`config.mk`:
```
export PLATFORM = asap7
export DESIGN_NAME = serial_word_transmitter
export DESIGN_NICKNAME = d
export VERILOG_FILES = /design/src/rtl/serial_word_transmitter.sv
export SDC_FILE = /design/constraint.sdc
export NUM_CORES = 1
export LEC_CHECK = 0
export BUFFER_PORTS_ARGS = -buffer_cell BUFx2_ASAP7_75t_R
export CAP_MARGIN = 10
export CORE_MARGIN = 1
export CORE_UTILIZATION = 62
export CORNER = WC
export CTS_BUF_LIST = BUFx8_ASAP7_75t_R
export DETAILED_ROUTE_END_ITERATION = 12
export HOLD_SLACK_MARGIN = 8.0
export PLACE_DENSITY_LB_ADDON = 0.3
export SLEW_MARGIN = 20
export SYNTH_ARGS = -nofsm -noshare
export SYNTH_HDL_FRONTEND = slang
export SYNTH_SLANG_ARGS = --single-unit
```
`constraint.sdc`:
```
# times in ps, capacitances in fF
create_clock -name clk -period 435 [get_ports clk]
set_input_delay 87 -clock clk [delete_from_list [all_inputs] [get_ports clk]]
set_output_delay 87 -clock clk [all_outputs]
set_load 5 [all_outputs]
```
`src/rtl/serial_word_transmitter.sv`:
```
// LSB-first parallel-to-serial word transmitter with a frame strobe on bit 0 and a done pulse.
// Define SERIAL_TX_PARITY_EN to append one even-parity bit after the last data bit.
module serial_word_transmitter #(
  parameter int WORD_WIDTH   = 32,
  parameter int CLKS_PER_BIT = 1
) (
  input  logic                  clk,
  input  logic                  reset,
  input  logic                  load_valid,
  output logic                  load_ready,
  input  logic [WORD_WIDTH-1:0] data_in,
  output logic                  serial_out,
  output logic                  frame,
  output logic                  busy,
  output logic                  done
);

  localparam int CNT_W = $clog2(WORD_WIDTH);
  localparam int DIV_W = (CLKS_PER_BIT > 1) ? $clog2(CLKS_PER_BIT) : 1;
  localparam logic [CNT_W-1:0] LAST_BIT = CNT_W'(WORD_WIDTH - 1);
  localparam logic [DIV_W-1:0] LAST_DIV = DIV_W'(CLKS_PER_BIT - 1);

`ifdef SERIAL_TX_PARITY_EN
  typedef enum logic [1:0] {ST_IDLE, ST_SHIFT, ST_PARITY} state_t;
`else
  typedef enum logic [0:0] {ST_IDLE, ST_SHIFT} state_t;
`endif

  state_t                state_q, state_d;
  logic [WORD_WIDTH-1:0] shift_q, shift_d;
  logic [CNT_W-1:0]      bit_cnt_q, bit_cnt_d;
  logic [DIV_W-1:0]      div_q, div_d;
  logic                  done_q, done_d;
`ifdef SERIAL_TX_PARITY_EN
  logic                  parity_q, parity_d;
`endif
  logic                  div_wrap;

  assign div_wrap = (div_q == LAST_DIV);
  assign done     = done_q;

  always_comb begin
    // NOTE: every signal written here gets a default first, so no path through the case can infer a latch.
    state_d    = state_q;
    shift_d    = shift_q;
    bit_cnt_d  = bit_cnt_q;
    div_d      = div_q;
    done_d     = 1'b0;
`ifdef SERIAL_TX_PARITY_EN
    parity_d   = parity_q;
`endif
    load_ready = 1'b0;
    busy       = 1'b0;
    serial_out = 1'b0;
    frame      = 1'b0;

    unique case (state_q)
      ST_IDLE: begin
        load_ready = 1'b1;
        if (load_valid) begin
          shift_d   = data_in;
          bit_cnt_d = '0;
          div_d     = '0;
          state_d   = ST_SHIFT;
`ifdef SERIAL_TX_PARITY_EN
          // Parity is fixed at capture time so later data_in activity cannot disturb it.
          parity_d  = ^data_in;
`endif
        end
      end

      ST_SHIFT: begin
        busy       = 1'b1;
        serial_out = shift_q[0];
        frame      = (bit_cnt_q == '0);
        div_d      = div_wrap ? '0 : div_q + DIV_W'(1);
        if (div_wrap) begin
          shift_d   = shift_q >> 1;
          bit_cnt_d = bit_cnt_q + CNT_W'(1);
          if (bit_cnt_q == LAST_BIT) begin
`ifdef SERIAL_TX_PARITY_EN
            state_d = ST_PARITY;
`else
            state_d = ST_IDLE;
            done_d  = 1'b1;
`endif
          end
        end
      end

`ifdef SERIAL_TX_PARITY_EN
      ST_PARITY: begin
        busy       = 1'b1;
        serial_out = parity_q;
        div_d      = div_wrap ? '0 : div_q + DIV_W'(1);
        if (div_wrap) begin
          state_d = ST_IDLE;
          done_d  = 1'b1;
        end
      end
`endif

      default: state_d = ST_IDLE;
    endcase
  end

  always_ff @(posedge clk) begin
    // NOTE: state registers use non-blocking assignments so each one samples pre-edge values regardless of statement order.
    if (reset) begin
      state_q   <= ST_IDLE;
      shift_q   <= '0;
      bit_cnt_q <= '0;
      div_q     <= '0;
      done_q    <= 1'b0;
`ifdef SERIAL_TX_PARITY_EN
      parity_q  <= 1'b0;
`endif
    end else begin
      state_q   <= state_d;
      shift_q   <= shift_d;
      bit_cnt_q <= bit_cnt_d;
      div_q     <= div_d;
      done_q    <= done_d;
`ifdef SERIAL_TX_PARITY_EN
      parity_q  <= parity_d;
`endif
    end
  end

endmodule

```
# [After elaboration in Yosys (flattened, before gate mapping)]
# Cells that the tools add are included.
[totals] register_bits=40 inputBits=35 elab_cells=32
[classes] n_addsub=2 n_eq_ne=3 n_mux=18 bitwise=1 n_reduce_logical=3
[ops] op="2-to-1 mux 32 bit" n=2
[ops] op="case mux 32 bit (2 select lines)" n=1
[ops] op="2-to-1 mux 1 bit" n=10
[ops] op="2-to-1 mux 5 bit" n=2
[ops] op="case mux 5 bit (2 select lines)" n=1
[ops] op="adder 5 x 1 -> 5 bit, second input constant" n=1
[ops] op="equality test 5 bit, second input constant" n=1
[ops] op="zero test 5 bit" n=1
[ops] op="inequality test 2 bit, second input constant" n=2
[ops] op="case mux 1 bit (2 select lines)" n=2
[ops] op="OR reduction 3 bit" n=1
[ops] op="AND reduction 2 bit" n=1
[ops] op="adder 1 bit, second input constant" n=1
[ops] op="NOT 1 bit" n=1

# [Logic depth before layout (Yosys ltp)]
# Gate-level depths: netlist (run 1).
[logic_depth] depth_word=4 ltp_mapped=5

# [Worst setup path before layout (run 1)]
# OpenSTA, ideal clock, no wires.
[synth_timing] kind="flip-flop to output port" startpoint="register state_q" endpoint="output port frame" arrival_ps=350.7 slack_ps=-2.7 stages_incl_launch_ff=5 path_buffers=2 cell_sequence="DFFHQNx1 INVx1 BUFx4f BUFx3 AND3x1"
[synth_between] elab_chain_cells=1
[synth_rtl] element="from (decl)" line_no="29" source="state_t state_q, state_d;"
[synth_rtl] element="from (signal assigned)" line_no="119" source="state_q <= state_d;"
[synth_rtl] element="2-to-1 mux 1 bit" line_no="57" source="unique case (state_q)"
[synth_rtl] element="to (decl)" line_no="13" source="output logic frame,"
# No other way between the ends.

# [Worst setup path after layout (run 1)]
[layout_timing] startpoint="register state_q" endpoint="output port serial_out"
[layout_between] elab_chain_cells=1
[layout_rtl] element="2-to-1 mux 1 bit" line_no="57"
[layout_rtl] element="to (decl)" line_no="12" source="output logic serial_out,"
# No other way between the ends.

==> results of run 1 <==
-- per-stage QoR --
| stage | worst slack, ps | total power [mW] | util [%] |
|---|---|---|---|
| 2_1_floorplan | 3.90 | 0.125 | - |
| 3_3_place_gp | 75.5 | 0.130 | 72.5 |
| 3_5_place_dp | 71.3 | 0.131 | 72.5 |
| 4_1_cts | 29.2 | 0.188 | 74.9 |
| 5_1_grt | 18.6 | 0.192 | 74.9 |
| 6_report | 29.3 | 0.187 | 74.9 |
-- flip-flops by register name, indices dropped and copies added (netlist names) --
signal and cells:
bit_cnt_q 5, done 1, shift_q 32, state_q 1
-- kinds of logic after synthesis --
group                     count (synthesis)  share of synthesized area, %
AOI/OAI and AO/OA                        71                          35.1
buffers and inverters                    29                          8.00
DFF                                      39                          40.0
xor gates and xnor gates                  1                         0.564
and+or+nand+nor                          51                          16.3
-- area by class of cell --
class / instances / area share, %
timing repair buffer: 47 / 11.2
clock buffer: 5 / 2.69
multi-input combinational: 123 / 45.5
tap: 48 / 4.31
sequential: 39 / 35.0
inverter: 6 / 0.852
clock inverter: 3 / 0.449
-- what timing repair did --
item,CTS,global route
hold buffers,0,0
setup endpoints to repair,1,0
gates resized for setup,1,0
-- worst paths after layout --
kind,start,to,slack [ps],depth (start not counted)
worst max-delay path,state_q$_SDFF_PP0_,serial_out,29,3
worst min-delay path,data_in[31],shift_q[31]$_SDFFE_PP0P_,74,3
worst max register to register,bit_cnt_q[0]$_SDFFE_PP0P_,state_q$_SDFF_PP0_,127,3
worst min register to register,shift_q[27]$_SDFFE_PP0P_,shift_q[26]$_SDFFE_PP0P_,82,1
-- worst max-delay path, cell delays in order, from the launching register on --
cell and delay (ps):
DFFHQNx2 88, BUFx3 76, NOR2x1 37, BUFx2 49
-- placed cells by master (no fill, tap or decap), drive strengths merged, types with 2 or more instances in the layout --
cell type	instances
AND3	2
DFFHQN	39
NOR2	4
NAND2	33
INV	9
AO21	3
AOI21	3
OR3	6
OA211	33
AND4	3
BUF	52
AOI211	31
-- per-layer routing --
metal,vias up,GRT usage (%),share of wire (%)
M1,760,-,-
M2,1009,17.6,38
M3,98,15.7,48
M4,31,2.79,7.4
M5,0,3.48,6.6
M6,0,0,0
M7,-,0,0
-- report_power, final --
part	switching (mW)	leakage [nW]	internal, mW
logic	0.0166	184	0.0161
registers	0.00416	109	0.0912
clock network	0.0268	17.9	0.0317
==> flow_summary.json, run 1 <==
{
  "wl_microns": 485,
  "power_density_mw_per_mm2": 5750,
  "finalSetupTns_ps": 0,
  "fillCellCount": 206,
  "synth_common_cells": "DFFHQNx1, NAND2x1, OA211x2",
  "dieHeight_microns": 8.77,
  "dieArea_sq_um": 76.9,
  "grt_pass1_wl_microns": 813,
  "finalSetupViolCount": 0,
  "ys.flop_type": "DFFHQNx1",
  "grt_max_degree": 40,
  "finalInstanceArea_sq_um": 32.5,
  "diodes": 0,
  "drtAntennaViolNets": 0,
  "final_cell_count_no_fill": 271,
  "start_kind": "flop",
  "grt_usage_pct": 8.11,
  "synth.cell_area_sq_um": 28.4,
  "synth_area_leaders": "DFFHQNx1, AOI211x1, OA211x2, NAND2x1, BUFx2",
  "tightest_slew_ps": 185,
  "maxCapViolations": 0,
  "ys_seq_area_share_pct": 40.0,
  "gp_congestion": 0.522,
  "yosysMostFrequentCell": "DFFHQNx1",
  "layout.nets": 257,
  "whs_ps": 74.3,
  "max_slew_margin_pct": 42.3,
  "cts_setup_buffers": 0,
  "cp_max_fo": 39,
  "max-vdd-ir-drop_v": 0.00200,
  "synth_seq_cells": 39,
  "vias_per_cell": 7.00,
  "root_buffer": "BUFx8",
  "m3_length_microns": 233,
  "yosys.area.top_type": "DFFHQNx1",
  "p_leak_nw": 311,
  "wl_m4_microns": 36,
  "criticalPathCategory": "reg -> out",
  "die_w_microns": 8.77,
  "finalCritPeriodShare_pct": 93.3,
  "synth_top_cell_area_share_pct": 40.0,
  "pin_count": 40,
  "num_rows": 24,
  "initial_utilization_pct": 65.5,
  "area_growth_pct": 14.3,
  "tritoncts": "built",
  "dp.cells": 263,
  "yosysUniqueCellTypes": 22,
  "hold_viol_final": 0,
  "multiInputGateArea_sq_um": 14.8,
  "arrival_ps": 319,
  "cp.required_ps": 348,
  "clkTransAtPathRegs_ps": 23,
  "syn_inst": 191,
  "maxSlewViolCount": 0,
  "cts_inserted_buffers": 5,
  "async_flop_share_pct": 0,
  "clock_latency_ps": 67,
  "dr.pass1.iters": 3,
  "status": "finished, final reports clean",
  "final-seq-area_sq_um": 11.4,
  "avgRoutedWirePerCell_microns": 1.79,
  "core_sq_um": 43.4,
  "htreeDepth": 2,
  "drc": 0,
  "final_layout_size_suffix_gt1_share_pct": 40.8,
  "finClkSkew_ps": 3.09,
  "avgSynthCellArea_sq_um": 0.149,
  "cts_buffer_depth": 2,
  "drt-m2-wl_microns": 183,
  "ys.warnings.count": 1,
  "vias": 1898,
  "hold_class": "in -> reg",
  "place_area_sq_um": 31.5,
  "grt_overflow": 0,
  "rsz0062_at_grt": "no",
  "portBuffers": 39,
  "hpwlAfterDp_microns": 334,
  "initialDrtViolationCount": 64,
  "period_minus_slack_ps": 406,
  "syn_nets": 226,
  "clock_sinks": 39,
  "clock.fmax_mhz": 2470,
  "grt_pass1_vias": 1879,
  "worst_setup_path_end_kind": "output port"
}
No activity file was read; power rests on OpenSTA's default activity.
==> inputs of run 2 (changes only) <==
- PLACE_DENSITY: default -> 0.88
- PLACE_DENSITY_LB_ADDON: 0.3 -> default
==> flow_summary.json, run 2 (synthesized netlist as in run 1, its figures left out) <==
{
  "portBuffers": 39,
  "max_stage_delay_ps": 87,
  "clock_latency_ps": 68,
  "wl_m4_microns": 44,
  "finalInstanceArea_sq_um": 32.5,
  "drtAntennaViolNets": 0,
  "place_ws_ps": 70.5,
  "grt_pass1_wl_microns": 818,
  "finalSetupViolCount": 0,
  "drc": 0,
  "status": "finished, final reports clean",
  "htreeDepth": 2,
  "clock.fmax_mhz": 2460,
  "criticalPathCategory": "reg -> out",
  "largest_reg_flops": 32,
  "cts_setup_buffers": 0,
  "cp_max_fo": 39,
  "hpwlAfterDp_microns": 334,
  "initial_utilization_pct": 65.5,
  "initialDrtViolationCount": 13,
  "vias": 1900,
  "dp.cells": 261,
  "period_minus_slack_ps": 407,
  "tightest_slew_ps": 181,
  "worst_setup_path_end_kind": "output port",
  "area_growth_pct": 14.2,
  "die_w_microns": 8.77,
  "arrival_ps": 320,
  "cp_num_buf_inv": 2,
  "finalCritPeriodShare_pct": 93.6,
  "wl_microns": 482,
  "hold_buffers": 0,
  "p_leak_nw": 311,
  "pin_count": 40,
  "grt_overflow": 0,
  "layout_common_cells": "BUFx2, DFFHQNx1, NAND2x1, OA211x2, AOI211x1",
  "final_layout_size_suffix_gt1_share_pct": 41.2,
  "dieArea_sq_um": 76.9,
  "rsz0062_at_grt": "no",
  "core_sq_um": 43.4,
  "worstRegToRegCells": 4,
  "p_total_mw": 0.194,
  "grt_usage_pct": 8.22,
  "maxSlewViolCount": 0,
  "cts_inserted_buffers": 5,
  "gp_congestion": 0.519,
  "m3_length_microns": 225,
  "root_buffer": "BUFx8",
  "dieHeight_microns": 8.77,
  "slowest_stage": "DFFHQNx2",
  "tritoncts": "built",
  "avgRoutedWirePerCell_microns": 1.79,
  "grt_max_degree": 40,
  "clkTransAtPathRegs_ps": 22,
  "cp.depth": 3,
  "final_cell_count_no_fill": 269,
  "setup_ws_ps": 27.9,
  "hold_class": "in -> reg",
  "dr.pass1.iters": 4,
  "drt-m2-wl_microns": 180,
  "final_common_cell": "BUFx2",
  "reg_top3": "shift_q: 32 flops, bit_cnt_q: 5 flops",
  "power_density_mw_per_mm2": 5970,
  "cts_buffer_depth": 2,
  "whs_path_depth": 3,
  "maxCapViolations": 0,
  "max_flop_register": "shift_q",
  "start_kind": "flop",
  "cp_cell_sequence": "BUFx3, NOR2x1, BUFx2",
  "num_rows": 24,
  "cp.required_ps": 348,
  "clock_sinks": 39,
  "grt_pass1_vias": 1835,
  "layout.nets": 255,
  "cp_top_family": "buffers and inverters",
  "diodes": 0,
  "finClkSkew_ps": 3.15,
  "max_slew_margin_pct": 43.4,
  "hold_viol_final": 0,
  "vias_per_cell": 7.06,
  "finalSetupTns_ps": 0,
  "max-vdd-ir-drop_v": 0.00140,
  "place_area_sq_um": 31.3,
  "post_cts_resized": 1
}
run 2: cell types whose count changed in the layout (fill, tap and decap cells not counted), sizes merged:
cell | previous run | this run
BUF | 52 | 51
INV | 9 | 8
run 2: worst reg2reg max path, delay by kind of cell (launching register included):
kind / cells / stage delay [ps]
flops: 1 / 96
buf+inv: 2 / 103
simple gates: 2 / 103
run 2: where the power goes:
group | total, mW | internal [mW] | switching, mW
Combinational | 0.0325 | 0.0158 | 0.0165
Sequential | 0.0954 | 0.0911 | 0.00416
Clock | 0.0657 | 0.0378 | 0.0280
Total | 0.194 | 0.145 | 0.0486
run 2: stage by stage:
stage / hold slack [ps] / util (%)
final: 74.0 / 74.8
after global routing: 75.0 / 74.8
after CTS: 72.9 / 74.8
after detailed placement: 84.2 / 72.0
after global placement: 82.1 / 72.0
after floorplan: 80.6 / -
run 2: area by class of cell:
cell class,count,area (sq um)
Clock inverter,2,0.131
Sequential cell,39,11.4
Fill cell,214,10.9
Multi-Input combinational cell,123,14.8
Inverter,6,0.277
Timing Repair Buffer,45,3.43
Clock buffer,6,1.05
Tap cell,48,1.40
run 2: metal layers:
layer / share of wire [%] / up-vias / GRT usage (%)
M1: - / 756 / -
M5: 6.6 / 0 / 3.76
M3: 47 / 115 / 15.3
M6: 0 / 0 / 0
M7: 0 / - / 0
M2: 37 / 997 / 18.1
M4: 9.1 / 32 / 3.16
run 2: final timing paths:
check | start | to | slack (ps)
worst max register to register | state_q$_SDFF_PP0_ | bit_cnt_q[4]$_SDFFE_PP0P_ | 118
worst min register to register | shift_q[20]$_SDFFE_PP0P_ | shift_q[19]$_SDFFE_PP0P_ | 84
worst max-delay path | state_q$_SDFF_PP0_ | serial_out | 28
worst min-delay path | reset | shift_q[31]$_SDFFE_PP0P_ | 74
==> inputs of run 3 (changes only) <==
- CORE_ASPECT_RATIO: default -> 0.5
- RECOVER_POWER: default -> 50
==> flow_summary.json, run 3 (synthesized netlist as in run 1, its figures left out) <==
{
  "status": "finished, final reports clean",
  "pin_count": 40,
  "finalSetupTns_ps": 0,
  "finClkSkew_ps": 3.28,
  "clock_sinks": 39,
  "cp_top_family": "buffers and inverters",
  "hpwlAfterDp_microns": 333,
  "largest_reg_flops": 32,
  "p_seq_share_pct": 49.8,
  "finalInstanceArea_sq_um": 32.1,
  "grt_overflow": 0,
  "post_cts_resized": 0,
  "htreeDepth": 2,
  "finalCritPeriodShare_pct": 93.8,
  "dr.pass1.iters": 3,
  "r2r_setup_slack_ps": 128,
  "cts_inserted_buffers": 5,
  "grt_pass1_wl_microns": 823,
  "vias": 1948,
  "clkPwrFrac_pct": 33.2,
  "power_density_mw_per_mm2": 5970,
  "diodes": 0,
  "switching_share_pct": 26.8,
  "dieHeight_microns": 6.79,
  "slowest_stage": "DFFHQNx2",
  "p_leak_nw": 311,
  "worst_setup_path_end_kind": "output port",
  "max_stage_delay_ps": 91,
  "fillCellCount": 226,
  "final_layout_size_suffix_gt1_share_pct": 41.7,
  "initial_utilization_pct": 65.2,
  "cts_buffer_depth": 2,
  "final_common_cell": "BUFx2",
  "layout_common_cells": "BUFx2, DFFHQNx1, NAND2x1, OA211x2, AOI211x1",
  "vias_per_cell": 7.58,
  "grt_pass1_vias": 1961,
  "die_w_microns": 11.6,
  "grt_usage_pct": 8.16,
  "num_rows": 17,
  "fin_util_pct": 73.6,
  "cp_cell_sequence": "BUFx2, NOR2x1, BUFx2",
  "hold_buffers": 0,
  "grt_max_degree": 36,
  "criticalPathCategory": "reg -> out",
  "layout.nets": 257,
  "wl_microns": 480,
  "drc": 0,
  "start_kind": "flop",
  "cp_max_fo": 22,
  "multiInputGateArea_sq_um": 14.8,
  "tritoncts": "built",
  "hold_viol_final": 0,
  "portBuffers": 39,
  "core_sq_um": 43.6,
  "clock_latency_ps": 68,
  "max-vdd-ir-drop_v": 0.00235,
  "final-seq-area_sq_um": 11.4,
  "hold_class": "in -> reg",
  "tightest_slew_ps": 187,
  "comb_power_share_pct": 17.0,
  "period_minus_slack_ps": 408,
  "max_slew_margin_pct": 41.7,
  "place_area_sq_um": 31.0,
  "cp_num_buf_inv": 2,
  "p_switching_mw": 0.0513,
  "avgRoutedWirePerCell_microns": 1.87,
  "initialDrtViolationCount": 44,
  "intPower_mw": 0.140,
  "cpMostUsedCell": "BUFx2",
  "reg_top3": "shift_q: 32 flops, bit_cnt_q: 5 flops",
  "gp_congestion": 0.511,
  "arrival_ps": 321,
  "maxCapViolations": 0,
  "max_flop_register": "shift_q",
  "drtAntennaViolNets": 0,
  "cts_setup_buffers": 0,
  "rsz0062_at_grt": "no",
  "clock.fmax_mhz": 2450,
  "maxSlewViolCount": 0,
  "finalSetupViolCount": 0,
  "root_buffer": "BUFx8",
  "cp.required_ps": 348,
  "area_growth_pct": 12.9,
  "clkTransAtPathRegs_ps": 24,
  "dieArea_sq_um": 78.6
}
[run 3: final cells by class]
| type | count | share of cell area [%] |
|---|---|---|
| clock inverters | 3 | 0.727 |
| multi-input cells | 123 | 46.1 |
| clock buffers | 5 | 2.73 |
| inverters | 6 | 0.863 |
| well taps | 34 | 3.09 |
| repair buffers | 47 | 11.0 |
| flip-flops and latches | 39 | 35.5 |
[run 3: worst min-delay path, stage by stage]
cell	delay, ps
BUFx2	23
AO21x1	28
AND3x1	24
[run 3: layer usage]
metal  GRT usage, %  part of all wire (%)  routed length [microns]  vias to the layer above
M1                -                     -                        -                      760
M2             16.8                    38                      180                     1041
M3             16.2                    48                      230                      112
M4             2.95                   7.9                       38                       35
M5             4.14                   6.5                       31                        0
M6                0                     0                        0                        0
M7                0                     0                        0                        -
[run 3: through the flow]
stage / total power [mW] / hold slack (ps) / instances / setup WS [ps]
finish: 0.191 / 73.1 / 257 / 27.0
CTS: 0.192 / 72.5 / 257 / 26.9
global route: 0.196 / 72.2 / 257 / 17.4
floorplan: 0.125 / 80.6 / 191 / 3.90
detailed placement: 0.131 / 84.3 / 249 / 85.8
global placement: 0.130 / 83.8 / 249 / 91.7
[run 3: final timing paths]
kind                                  from  depth (start not counted)                        to
setup / recovery        state_q$_SDFF_PP0_                          3                serial_out
hold / removal                 data_in[31]                          3  shift_q[31]$_SDFFE_PP0P_
setup reg to reg        state_q$_SDFF_PP0_                          3  shift_q[27]$_SDFFE_PP0P_
hold reg to reg   shift_q[30]$_SDFFE_PP0P_                          1  shift_q[29]$_SDFFE_PP0P_
[run 3: power by group through the flow]
stage	clock [mW]	sequential, mW	combinational, mW
2_1_floorplan	0	0.0974	0.0273
3_3_place_gp	0	0.0979	0.0321
3_5_place_dp	0	0.0979	0.0326
4_1_cts	0.0638	0.0954	0.0327
5_1_grt	0.0663	0.0957	0.0342
6_report	0.0635	0.0954	0.0326
